### src/rtl/clkdiv_pkg.sv
// Shared constants and helpers for the programmable clock divider.
// Default divider width/ratio and the high-phase length function live here.
package clkdiv_pkg;

  localparam int DEF_CNT_W   = 8;
  localparam int DEF_DIV_VAL = 64;
  localparam int MIN_DIV     = 2;

  // High-phase length H = ceil(N/2), written so N = 2^W-1 never needs an extra bit.
  function automatic logic [31:0] half_up(input logic [31:0] n);
    return (n >> 1) + {31'd0, n[0]};
  endfunction

endpackage

### src/rtl/clkdiv_shadow.sv
// Divisor shadow register: validates loads, holds the pending value and
// hands it to the counter at the next period boundary.
module clkdiv_shadow
  import clkdiv_pkg::*;
#(
  parameter int CNT_W = DEF_CNT_W
) (
  input  logic             clk,
  input  logic             rst,
  input  logic             div_load,
  input  logic [CNT_W-1:0] div_in,
  input  logic             boundary,
  output logic [CNT_W-1:0] shadow,
  output logic             pend,
  output logic             apply,
  output logic             load_err
);

  logic accept;

  always_comb begin
    accept = div_load && (div_in >= CNT_W'(MIN_DIV));
    apply  = boundary && pend;
  end

  // A load landing on the boundary edge refills the shadow after the old value
  // has been consumed, so pend stays set.
  always_ff @(posedge clk) begin
    if (rst) begin
      shadow   <= '0;
      pend     <= 1'b0;
      load_err <= 1'b0;
    end else begin
      load_err <= div_load && !accept;
      if (accept) begin
        shadow <= div_in;
        pend   <= 1'b1;
      end else if (apply) begin
        pend   <= 1'b0;
      end
    end
  end

endmodule

### src/rtl/clk_div_prog.sv
// Runtime-programmable integer clock divider (N = 2..2^CNT_W-1, ~50% duty).
// Define CLKDIV_TICK_EN to add the per-period tick strobe output.
module clk_div_prog
  import clkdiv_pkg::*;
#(
  parameter int CNT_W   = DEF_CNT_W,
  parameter int DEF_DIV = DEF_DIV_VAL
) (
  input  logic             clk,
  input  logic             rst,
  input  logic             en,
  input  logic [CNT_W-1:0] div_in,
  input  logic             div_load,
  output logic             div_pend,
  output logic             load_err,
  output logic [CNT_W-1:0] div_cur,
  output logic             clk_out
`ifdef CLKDIV_TICK_EN
  ,
  output logic             tick
`endif
);

  logic [CNT_W-1:0] cnt, cnt_nxt;
  logic [CNT_W-1:0] n_q, n_nxt, h_nxt;
  logic [CNT_W-1:0] shadow;
  logic             boundary, apply, out_nxt;

  clkdiv_shadow #(.CNT_W(CNT_W)) u_shadow (
    .clk      (clk),
    .rst      (rst),
    .div_load (div_load),
    .div_in   (div_in),
    .boundary (boundary),
    .shadow   (shadow),
    .pend     (div_pend),
    .apply    (apply),
    .load_err (load_err)
  );

  // Boundary is the enabled 0 -> 1 step; a new divisor takes effect here so
  // the outgoing period always runs its full length.
  always_comb begin
    boundary = en && (cnt == '0);
    n_nxt    = apply ? shadow : n_q;
    cnt_nxt  = cnt;
    if (en) cnt_nxt = (cnt == n_q - CNT_W'(1)) ? '0 : cnt + CNT_W'(1);
    h_nxt    = CNT_W'(half_up(32'(n_nxt)));
    out_nxt  = (cnt_nxt != '0) && (cnt_nxt <= h_nxt);
  end

  always_ff @(posedge clk) begin
    if (rst) begin
      cnt     <= '0;
      n_q     <= CNT_W'(DEF_DIV);
      clk_out <= 1'b0;
    end else if (en) begin
      cnt     <= cnt_nxt;
      n_q     <= n_nxt;
      clk_out <= out_nxt;
    end
  end

  assign div_cur = n_q;

`ifdef CLKDIV_TICK_EN
  always_ff @(posedge clk) begin
    if (rst) tick <= 1'b0;
    else     tick <= boundary;
  end
`endif

endmodule

### config.mk
export PLATFORM = ihp-sg13g2
export DESIGN_NAME = clk_div_prog
export DESIGN_NICKNAME = d
export VERILOG_FILES = /design/src/rtl/clkdiv_pkg.sv /design/src/rtl/clkdiv_shadow.sv /design/src/rtl/clk_div_prog.sv
export SDC_FILE = /design/constraint.sdc
export NUM_CORES = 1
export LEC_CHECK = 0
export BUFFER_PORTS_ARGS = -buffer_cell sg13g2_buf_2
export CAP_MARGIN = 20
export CORE_ASPECT_RATIO = 1.5
export CORE_MARGIN = 24
export CORE_UTILIZATION = 40
export CTS_CLUSTER_DIAMETER = 60
export DETAILED_ROUTE_END_ITERATION = 10
export GPL_TIMING_DRIVEN = 0
export PLACE_DENSITY = 0.6
export SLEW_MARGIN = 20
export SYNTH_ARGS = -nofsm -noshare
export SYNTH_HDL_FRONTEND = slang
export SYNTH_SLANG_ARGS = --single-unit
### constraint.sdc
create_clock -name clk -period 4.8 [get_ports clk]
set_input_delay 0.96 -clock clk [delete_from_list [all_inputs] [get_ports clk]]
set_output_delay 0.96 -clock clk [all_outputs]
set_load 0.03 [all_outputs]
==> impl_metrics.py, run 1 <==
metrics = {
    "outcome": {
        "outcome": "complete, no violations",
    },
    "floorplan": {
        "ios": 23,
        "rows": 32,
        "start_util_pct": 41.7,
        "dieArea_um2": 22900,
        "tapCellCount": 0,
        "coreArea_um2": 10100,
        "die_w_um": 132,
        "die_h_um": 174,
    },
    "final_layout": {
        "syn2layout_area_growth_pct": 12.9,
        "n_antenna_cell": 0,
        "multi_input_area_um2": 2600,
        "regArea_um2": 1320,
        "drive_above_1_share_pct": 10.7,
        "final.fill_count": 681,
        "nets": 397,
        "final_util_pct": 47.0,
    },
    "pwr": {
        "power_mw": 0.469,
        "power_per_cell_area_nw_per_um2": 98.6,
        "leakagePower_nw": 339,
        "vdd_ir_drop_max_v": 0.00121,
    },
    "worst_hold_path": {
        "holdCritPathClass": "flip-flop to flip-flop",
        "worstHoldStart": "u_shadow.pend$_SDFFE_PP0P_",
    },
    "setup_path": {
        "reg2reg_depth": 12,
        "worst-path-max-fanout": 8,
        "r2r_slack_ns": 2.64,
        "crit_arrival_ns": 2.81,
        "critPathLaunchType": "input port",
        "rr_endpoint": "clk_out$_SDFFE_PP0P_",
        "required_ns": 4.88,
        "r2r_start": "div_cur[1]$_SDFFE_PP0P_",
        "setup.worst_path.end": "clk_out$_SDFFE_PP0P_",
        "critPathLaunch": "en",
        "end_kind": "flip-flop",
        "crit_type": "input port to flip-flop",
    },
    "synthesis": {
        "synth_top_area_cell": "dfrbpq_1",
        "syn_inst": 319,
        "ys_seq_elements": 27,
        "synth-main-ff-cell": "dfrbpq_1",
        "synth_top_cell_area_share_pct": 31.4,
        "netlist_area_um2": 4210,
        "avgSynthCellArea_um2": 13.2,
        "yosysSeqAreaShare_pct": 31.4,
        "yosysUniqueCellTypes": 34,
        "synth_area_leaders": "dfrbpq_1 31%, nand2_1 8.6%, a21oi_1 6.3%",
        "synth-warning-count": 1,
    },
    "sta": {
        "min_period_ns": 2.72,
        "fin_ws_ns": 2.08,
        "post-route-period-util_pct": 56.7,
        "worstMarginPinSlew_ns": 0.412,
        "setup_viol": 0,
        "max-slew-margin-rel_pct": 83.6,
        "rsz0062_at_grt": "false",
        "drv_fanout": 0,
        "drv_slew": 0,
        "fin_setup_tns_ns": 0,
        "max_clock_freq_ghz": 0.367,
        "finalClockSkew_ns": 0.00222,
        "finalHoldViolCount": 0,
    },
    "routing": {
        "post-route-drc-count": 0,
        "wl_um": 9070,
        "ant_nets": 0,
        "initialDrtViolationCount": 137,
        "wire_per_inst_um": 23.6,
        "first_pass_iters": 4,
        "post_drt_via_cell_ratio": 6.08,
        "vias": 2336,
    },
    "placed_design": {
        "io_buffers": 20,
        "dp_slack_ns": 1.90,
        "gp_congestion": 0.502,
        "dp_hpwl_um": 7580,
    },
    "clock_tree": {
        "cts-resized-gates": 0,
        "clock_path_buffers": 2,
        "clock_sinks": 27,
        "cts_buffers": 5,
        "path_clk_slew_ns": 0.05,
        "clk_latency_ns": 0.19,
        "cts_setup_buffers": 0,
        "clockRootBuffer": "buf_4",
        "cts_hold_buffers": 0,
        "cts.htree.levels": 2,
        "cts_tree": "built",
    },
    "global_route": {
        "overflow": 0,
        "first_global_vias": 2274,
        "grt_pass1_wl_um": 14600,
        "track_usage_pct": 5.59,
        "antenna_found_initial": 0,
        "grt_max_degree": 9,
    },
    "job": {
        "drv_cap": 0,
    },
}
[cells in the mapped netlist (3+ instances only)]
cell	n
a21oi_1	29
a221oi_1	10
a22oi_1	4
and2_1	11
and3_1	6
and4_1	4
buf_1	10
buf_2	4
buf_4	5
dfrbpq_1	27
inv_1	13
mux2_1	9
nand2_1	50
nand3_1	13
nand3b_1	3
nand4_1	10
nor2_1	24
nor2b_1	5
nor3_1	10
nor4_1	7
o21ai_1	26
or3_1	3
xnor2_1	17
xor2_1	5
[per-stage QoR]
| step | instances | area (um2) | hold slack, ns |
|---|---|---|---|
| CTS | 384 | 4750 | 0.317 |
| finish | 384 | 4750 | 0.313 |
| detailed placement | 378 | 4670 | 0.302 |
| global route | 384 | 4750 | 0.340 |
| global placement | 365 | 4580 | 0.305 |
| floorplan | 345 | 4400 | 0.295 |
[worst max-delay path, cell delays in order]
cell	delay, ns
buf_2	0.07
buf_8	0.07
nand4_1	0.32
nor4_2	0.38
and2_2	0.23
a22oi_1	0.08
a221oi_1	0.15
nand3b_1	0.11
nand4_1	0.21
o21ai_1	0.13
nand2b_1	0.08
[cells by family (layout without fill, tap and decap cells)]
family,Yosys count,in the layout,synth area share (%)
DFF,27,27,31.4
buffers and inverters,33,72,6.55
xor gates and xnor gates,22,22,7.59
and+or+nand+nor,155,155,33.0
AOI/OAI and AO/OA,71,71,16.9
muxes,10,10,4.35
other,1,27,0.172
[cell type report]
| cell class | count | share of cell area (%) |
|---|---|---|
| Multi-Input combinational cell | 258 | 54.8 |
| Sequential cell | 27 | 27.8 |
| Timing Repair Buffer | 33 | 5.80 |
| Buffer | 20 | 4.31 |
| Tie cell | 27 | 4.12 |
| Clock buffer | 5 | 1.53 |
| Inverter | 13 | 1.49 |
| Clock inverter | 1 | 0.115 |
[worst min path at each step]
stage | endpoint | slack, ns | cells past startpoint
finish | u_shadow.pend$_SDFFE_PP0P_ | 0.31 | 2
global route | u_shadow.pend$_SDFFE_PP0P_ | 0.34 | 2
CTS | u_shadow.pend$_SDFFE_PP0P_ | 0.32 | 2
detailed placement | u_shadow.pend$_SDFFE_PP0P_ | 0.30 | 2
global placement | u_shadow.pend$_SDFFE_PP0P_ | 0.30 | 2
floorplan | u_shadow.shadow[7]$_SDFFE_PP0P_ | 0.30 | 2
[routing by layer]
layer   track usage (%)  part of all wire [%]  wire length (um)
Metal5                0                     0                 0
Metal4            0.277                   5.0               457
Metal3             7.11                    37              3370
Metal2             16.0                    58              5230
[power breakdown]
part	total, mW	switching, mW	internal [mW]
Sequential	0.317	0.00589	0.311
Clock	0.0896	0.0501	0.0393
Combinational	0.0616	0.0370	0.0245
Total	0.469	0.0930	0.375
[placed cells by master, fill, tap and decap left out, types with 9 or more instances in the layout]
cell type	Yosys	layout
a221oi_1	10	10
nor3_1	10	10
dfrbpq_1	27	27
nor2_1	24	24
o21ai_1	26	26
tiehi	1	27
buf_2	4	24
nand2_1	50	50
buf_1	10	23
mux2_1	9	9
nand3_1	13	13
inv_1	13	14
buf_4	5	10
a21oi_1	29	29
xnor2_1	17	17
and2_1	11	11
nand4_1	10	10
[sequential cells by signal, indices dropped and copies added, names as in the netlist]
name	flops
clk_out	1
div_cur	8
u_shadow.load_err	1
u_shadow.shadow	8
cnt	8
u_shadow.pend	1
Note: power is estimated with default switching activity, not from simulation.
==> inputs of run 2 (changes only) <==
--- a/config.mk
+++ b/config.mk
@@ -5,6 +5,7 @@
 export SDC_FILE = /design/constraint.sdc
 export NUM_CORES = 1
 export LEC_CHECK = 0
+export ABC_AREA = 1
 export BUFFER_PORTS_ARGS = -buffer_cell sg13g2_buf_2
 export CAP_MARGIN = 20
 export CORE_ASPECT_RATIO = 1.5
@@ -13,7 +14,7 @@
 export CTS_CLUSTER_DIAMETER = 60
 export DETAILED_ROUTE_END_ITERATION = 10
 export GPL_TIMING_DRIVEN = 0
-export PLACE_DENSITY = 0.6
+export PLACE_DENSITY = 0.61
 export SLEW_MARGIN = 20
 export SYNTH_ARGS = -nofsm -noshare
 export SYNTH_HDL_FRONTEND = slang
==> constraint.sdc (replaced) <==
create_clock -name clk -period 2.8 [get_ports clk]
set_input_delay 0.56 -clock clk [delete_from_list [all_inputs] [get_ports clk]]
set_output_delay 0.56 -clock clk [all_outputs]
set_load 0.03 [all_outputs]
==> run 2 against run 1 <==
- final area is 16% lower
- synthesized area is 17% lower
- die area is 12% lower
- critical path type unchanged
==> impl_metrics.py, run 2 <==
metrics = {
    "outcome": {
        "outcome": "complete, no violations",
    },
    "clock_tree": {
        "clock_path_buffers": 2,
        "clk_latency_ns": 0.19,
        "clockRootBuffer": "buf_4",
        "clock_sinks": 27,
        "cts_hold_buffers": 0,
        "path_clk_slew_ns": 0.05,
        "cts-resized-gates": 0,
        "cts_buffers": 5,
        "cts.htree.levels": 2,
        "cts_tree": "built",
        "cts_setup_buffers": 0,
    },
    "global_route": {
        "track_usage_pct": 4.72,
        "grt_max_degree": 9,
        "antenna_found_initial": 0,
        "grt_pass1_wl_um": 10700,
        "overflow": 0,
        "first_global_vias": 1829,
    },
    "setup_path": {
        "critPathMostFrequentCell": "nand2_1",
        "reg2reg_depth": 18,
        "rr_endpoint": "clk_out$_SDFFE_PP0P_",
        "crit_type": "input port to flip-flop",
        "cp_slowest_stage_delay_ns": 0.20,
        "crit_chain": "buf_2 -> inv_4 -> nor2_2 -> nand3_1 -> nor2_2 -> buf_2 -> buf_1 -> a21oi_1 -> nor3_2 -> nand2_1 -> nand2_1 -> nand2_1 -> nand2_1 -> nand2b_1 -> nor2_1 -> nand3_1 -> nand2_1 -> nand2_1 -> nand2_2 -> a21oi_2",
        "slowest_stage": "nor3_2",
        "end_kind": "flip-flop",
        "r2r_slack_ns": 0.72,
        "crit_family": "simple AND/OR/NAND/NOR gates",
        "worst-path-max-fanout": 8,
        "r2r_start": "cnt[5]$_SDFFE_PP0P_",
        "critPathLaunchType": "input port",
        "crit_arrival_ns": 2.38,
        "required_ns": 2.87,
        "crit_buf_inv": 4,
    },
    "floorplan": {
        "die_w_um": 124,
        "ios": 23,
        "coreArea_um2": 8310,
        "tapCellCount": 0,
        "rows": 29,
        "start_util_pct": 41.9,
        "dieArea_um2": 20100,
        "die_h_um": 162,
    },
    "synthesis": {
        "netlist_area_um2": 3480,
        "synth-main-ff-cell": "dfrbpq_1",
        "synth_most_common_cell": "nand2_1",
        "synth_top_area_cell": "dfrbpq_1",
        "synth_top_cell_area_share_pct": 38.0,
        "yosysSeqAreaShare_pct": 38.0,
        "synth_area_leaders": "dfrbpq_1 38%, nand2_1 15%, nor2_1 8.6%",
        "ys_seq_elements": 27,
        "synth-warning-count": 1,
        "yosysUniqueCellTypes": 25,
        "synth_common_cells": "71 x nand2_1, 41 x nor2_1, 30 x inv_1",
        "avgSynthCellArea_um2": 12.2,
        "syn_inst": 286,
    },
    "pwr": {
        "switchingPower_mw": 0.157,
        "clkPwrFrac_pct": 18.6,
        "switching_share_pct": 19.5,
        "p_int_mw": 0.647,
        "vdd_ir_drop_max_v": 0.00366,
        "leakagePower_nw": 280,
        "combPwrFrac_pct": 13.7,
        "power_per_cell_area_nw_per_um2": 202,
        "seq_power_share_pct": 67.7,
    },
    "final_layout": {
        "layout_commonest_cell": "nand2_1",
        "syn2layout_area_growth_pct": 14.2,
        "nets": 357,
        "n_antenna_cell": 0,
        "final.fill_count": 535,
        "fin_area_um2": 3970,
        "drive_above_1_share_pct": 12.2,
        "layout_common_cells": "71 x nand2_1, 41 x nor2_1, 31 x inv_1",
    },
    "sta": {
        "max-slew-margin-rel_pct": 91.6,
        "max_clock_freq_ghz": 0.435,
        "worstMarginPinSlew_ns": 0.210,
        "rsz0062_at_grt": "false",
        "min_period_ns": 2.30,
        "drv_fanout": 0,
        "finalClockSkew_ns": 0.00114,
        "finalHoldViolCount": 0,
        "post-route-period-util_pct": 82.2,
        "drv_slew": 0,
        "setup_viol": 0,
        "fin_setup_tns_ns": 0,
    },
    "routing": {
        "wl_um": 6560,
        "vias": 1786,
        "metal4WireLength_um": 229,
        "wire_per_inst_um": 19.1,
        "initialDrtViolationCount": 69,
        "metal2_length_um": 3910,
        "post-route-drc-count": 0,
        "routed-wl-metal3_um": 2420,
        "post_drt_via_cell_ratio": 5.19,
        "first_pass_iters": 4,
        "ant_nets": 0,
    },
    "placed_design": {
        "gp_congestion": 0.497,
        "dp_hpwl_um": 5570,
        "place_area_um2": 3900,
        "io_buffers": 21,
    },
    "worst_hold_path": {
        "hold_depth": 2,
        "holdCritPathClass": "flip-flop to flip-flop",
        "min_to": "u_shadow.shadow[4]$_SDFFE_PP0P_",
        "worstHoldStart": "u_shadow.shadow[4]$_SDFFE_PP0P_",
    },
    "job": {
        "drv_cap": 0,
    },
}
run 2: cell types whose count changed after synthesis, sizes merged, moves of 10 or more:
cell    delta
nand2     +26
nor2      +21
inv       +19
o21ai     -16
buf       -15
a221oi    -10
and2      -10
mux2      -10
run 2: how the worst max path moves through the flow:
stage | cells past startpoint | from | to
floorplan | 16 | en | clk_out$_SDFFE_PP0P_
global placement | 17 | en | clk_out$_SDFFE_PP0P_
detailed placement | 20 | en | clk_out$_SDFFE_PP0P_
CTS | 20 | en | clk_out$_SDFFE_PP0P_
global route | 20 | en | clk_out$_SDFFE_PP0P_
finish | 20 | en | clk_out$_SDFFE_PP0P_
run 2: logic make-up (layout without fill, tap and decap cells):
logic type / Yosys count / after routing / share of synthesized area [%]
buffers and inverters: 37 / 69 / 6.31
AND/OR/NAND/NOR: 174 / 174 / 40.6
XOR/XNOR: 16 / 16 / 6.67
flip-flops: 27 / 27 / 38.0
other: 1 / 27 / 0.209
AO/OA/AOI/OAI: 31 / 31 / 8.24
run 2: cell type report:
cell class	count	area [um2]	area share, %
buffer	5	38.1	0.959
clock buffer	5	72.6	1.83
clock inverter	1	5.44	0.137
inverter	32	181	4.57
multi-input combinational	221	1930	48.6
sequential	27	1320	33.3
tie	27	196	4.93
timing repair buffer	26	227	5.71
run 2: layer usage:
layer   vias up  track usage [%]  part of all wire, %
Metal5        -                0                    0
Metal4        0           0.0928                  3.5
Metal3       31             6.37                   37
Metal2      748             13.3                   60
Metal1     1007                -                    -
run 2: stage by stage:
| stage | std cells | util, % | hold slack [ns] | power, mW | setup slack (ns) |
|---|---|---|---|---|---|
| after CTS | 344 | 47.8 | 0.299 | 0.810 | 0.507 |
| after global routing | 344 | 47.8 | 0.319 | 0.837 | 0.239 |
| final | 344 | 47.8 | 0.296 | 0.805 | 0.499 |
| after detailed placement | 338 | 46.9 | 0.285 | 0.663 | 0.298 |
| after global placement | 333 | 46.4 | 0.276 | 0.659 | 0.455 |
| after floorplan | 312 | - | 0.266 | 0.631 | 0.817 |
run 2: power groups by stage:
stage | combinational [mW] | sequential, mW | clock (mW)
CTS | 0.111 | 0.545 | 0.154
detailed placement | 0.110 | 0.552 | 0
global placement | 0.107 | 0.552 | 0
global route | 0.125 | 0.546 | 0.166
floorplan | 0.0747 | 0.556 | 0
finish | 0.110 | 0.545 | 0.149
run 2: tightest hold or removal path: stages (launching register included):
cell and delay (ns):
dfrbpq_1 0.19, inv_1 0.03, a21oi_1 0.05
==> inputs of run 3 (changes only) <==
--- a/config.mk
+++ b/config.mk
@@ -14,7 +14,7 @@
 export CTS_CLUSTER_DIAMETER = 60
 export DETAILED_ROUTE_END_ITERATION = 10
 export GPL_TIMING_DRIVEN = 0
-export PLACE_DENSITY = 0.61
+export PLACE_DENSITY = 0.64
 export SLEW_MARGIN = 20
 export SYNTH_ARGS = -nofsm -noshare
 export SYNTH_HDL_FRONTEND = slang
==> constraint.sdc (replaced) <==
create_clock -name clk -period 2 [get_ports clk]
set_input_delay 0.4 -clock clk [delete_from_list [all_inputs] [get_ports clk]]
set_output_delay 0.4 -clock clk [all_outputs]
set_load 0.03 [all_outputs]
==> run 3 against run 2 <==
- die area did not move
- via count rose by 1.8%
- hold slack barely moved
- sequential power rose by 41%
- first-iteration DRC count rose by 14%
- core utilization rose by 4.2 points
==> impl_metrics.py, run 3 (same netlist as run 2, synthesis figures left out) <==
metrics = {
    "global_route": {
        "grt_pass1_wl_um": 10700,
        "track_usage_pct": 4.79,
        "antenna_found_initial": 0,
        "overflow": 0,
        "grt_max_degree": 9,
        "first_global_vias": 1702,
    },
    "final_layout": {
        "drive_above_1_share_pct": 20.1,
        "final_util_pct": 52.0,
        "nets": 377,
        "layout_common_cells": "62 x nand2_1, 37 x nor2_1, 31 x inv_1",
        "multi_input_area_um2": 2020,
        "n_antenna_cell": 0,
        "syn2layout_area_growth_pct": 24.2,
        "layout_commonest_cell": "nand2_1",
        "regArea_um2": 1340,
        "final.fill_count": 532,
    },
    "floorplan": {
        "coreArea_um2": 8310,
        "die_w_um": 124,
        "start_util_pct": 41.9,
        "die_h_um": 162,
        "ios": 23,
        "tapCellCount": 0,
        "dieArea_um2": 20100,
        "rows": 29,
    },
    "sta": {
        "min_period_ns": 1.91,
        "drv_fanout": 0,
        "max-slew-margin-rel_pct": 92.0,
        "drv_slew": 0,
        "setup_viol": 0,
        "fin_setup_tns_ns": 0,
        "whs_ns": 0.295,
        "rsz0062_at_grt": "true",
        "post-route-period-util_pct": 95.4,
        "worstMarginPinSlew_ns": 0.200,
        "max_clock_freq_ghz": 0.524,
        "finalHoldViolCount": 0,
        "finalClockSkew_ns": 0.00222,
    },
    "setup_path": {
        "worst-path-max-fanout": 5,
        "critPathLaunchType": "input port",
        "end_kind": "flip-flop",
        "r2r_start": "cnt[5]$_SDFFE_PP0P_",
        "crit_arrival_ns": 1.98,
        "required_ns": 2.07,
        "reg2reg_depth": 19,
        "rr_endpoint": "clk_out$_SDFFE_PP0P_",
        "r2r_slack_ns": 0.12,
        "crit_type": "input port to flip-flop",
    },
    "pwr": {
        "vdd_ir_drop_max_v": 0.00191,
        "power_per_cell_area_nw_per_um2": 266,
        "leakagePower_nw": 261,
    },
    "routing": {
        "initialDrtViolationCount": 79,
        "post-route-drc-count": 0,
        "ant_nets": 0,
        "wire_per_inst_um": 19.2,
        "vias": 1818,
        "post_drt_via_cell_ratio": 4.99,
        "wl_um": 6970,
        "first_pass_iters": 5,
    },
    "outcome": {
        "outcome": "complete, no violations",
    },
    "clock_tree": {
        "cts_tree": "built",
        "cts_buffers": 5,
        "clock_sinks": 27,
        "path_clk_slew_ns": 0.05,
        "clockRootBuffer": "buf_4",
        "clock_path_buffers": 2,
        "cts.htree.levels": 2,
        "clk_latency_ns": 0.19,
    },
    "placed_design": {
        "dp_hpwl_um": 5680,
        "gp_congestion": 0.497,
        "io_buffers": 21,
    },
    "job": {
        "drv_cap": 0,
    },
    "worst_hold_path": {
        "worstHoldStart": "u_shadow.shadow[7]$_SDFFE_PP0P_",
        "min_to": "u_shadow.shadow[7]$_SDFFE_PP0P_",
        "holdCritPathClass": "flip-flop to flip-flop",
        "hold_depth": 2,
    },
}
## run 3: cell types whose count changed in the layout (fill, tap and decap cells not counted), sizes merged
cell  change
buf      +20
## run 3: timing repair
| action | CTS | global route |
|---|---|---|
| pin swaps | 4 | 15 |
| setup buffers | 3 | 17 |
| resized for setup | 4 | 34 |
| hold buffers | 0 | 0 |
| setup endpoints to repair | 1 | 1 |
| endpoints found under the hold margin | 0 | 0 |
## run 3: routing by layer
layer	wire (um)	part of all wire, %	global-route usage [%]
Metal2	4410	63	14.4
Metal4	227	3.3	0.255
Metal3	2320	33	5.70
Metal5	18	0.26	0
## run 3: worst max-delay path, cell delays in order
cell      delay (ns)
buf_16          0.05
inv_8           0.02
nor2_2          0.05
nand3_1         0.09
nor2_2          0.14
nand2_2         0.09
nand2_2         0.05
nand3_1         0.13
nor3_2          0.19
nand3_1         0.16
buf_2           0.12
nand2_1         0.04
nand2_1         0.05
nand2b_1        0.06
nand2_1         0.05
nor2_1          0.06
nor2b_1         0.04
nand2_1         0.04
nand2_1         0.06
nand2_2         0.04
a21oi_2         0.05
## run 3: how the worst max path moves through the flow
stage / from / endpoint / slack (ns) / depth (start not counted)
final: en / clk_out$_SDFFE_PP0P_ / 0.09 / 21
after global routing: en / clk_out$_SDFFE_PP0P_ / -0.05 / 19
after CTS: en / clk_out$_SDFFE_PP0P_ / 0.001 / 18
after detailed placement: en / clk_out$_SDFFE_PP0P_ / -0.36 / 18
after global placement: en / clk_out$_SDFFE_PP0P_ / -0.18 / 19
after floorplan: en / clk_out$_SDFFE_PP0P_ / 0.18 / 16
## run 3: through the flow
step	power, mW	worst slack (ns)	instance area [um2]	std cells
4_1_cts	1.13	0.00121	4010	347
2_1_floorplan	0.883	0.177	3670	312
5_1_grt	1.20	-0.0521	4320	364
3_5_place_dp	0.928	-0.361	3900	338
6_report	1.15	0.0923	4320	364
3_3_place_gp	0.922	-0.183	3860	333
## run 3: report_power, final
part | total (mW) | switching (mW) | internal [mW]
clock | 0.203 | 0.109 | 0.0940
combinational | 0.180 | 0.101 | 0.0784
sequential | 0.766 | 0.0123 | 0.754
total | 1.15 | 0.223 | 0.926
## run 3: layout make-up
| cell class | instances | share of cell area [%] |
|---|---|---|
| inverter | 32 | 4.37 |
| buffer | 5 | 1.22 |
| clock buffer | 5 | 1.68 |
| timing repair buffer | 46 | 10.4 |
| multi-input combinational | 221 | 46.7 |
| tie | 27 | 4.53 |
| sequential | 27 | 30.9 |
| clock inverter | 1 | 0.126 |
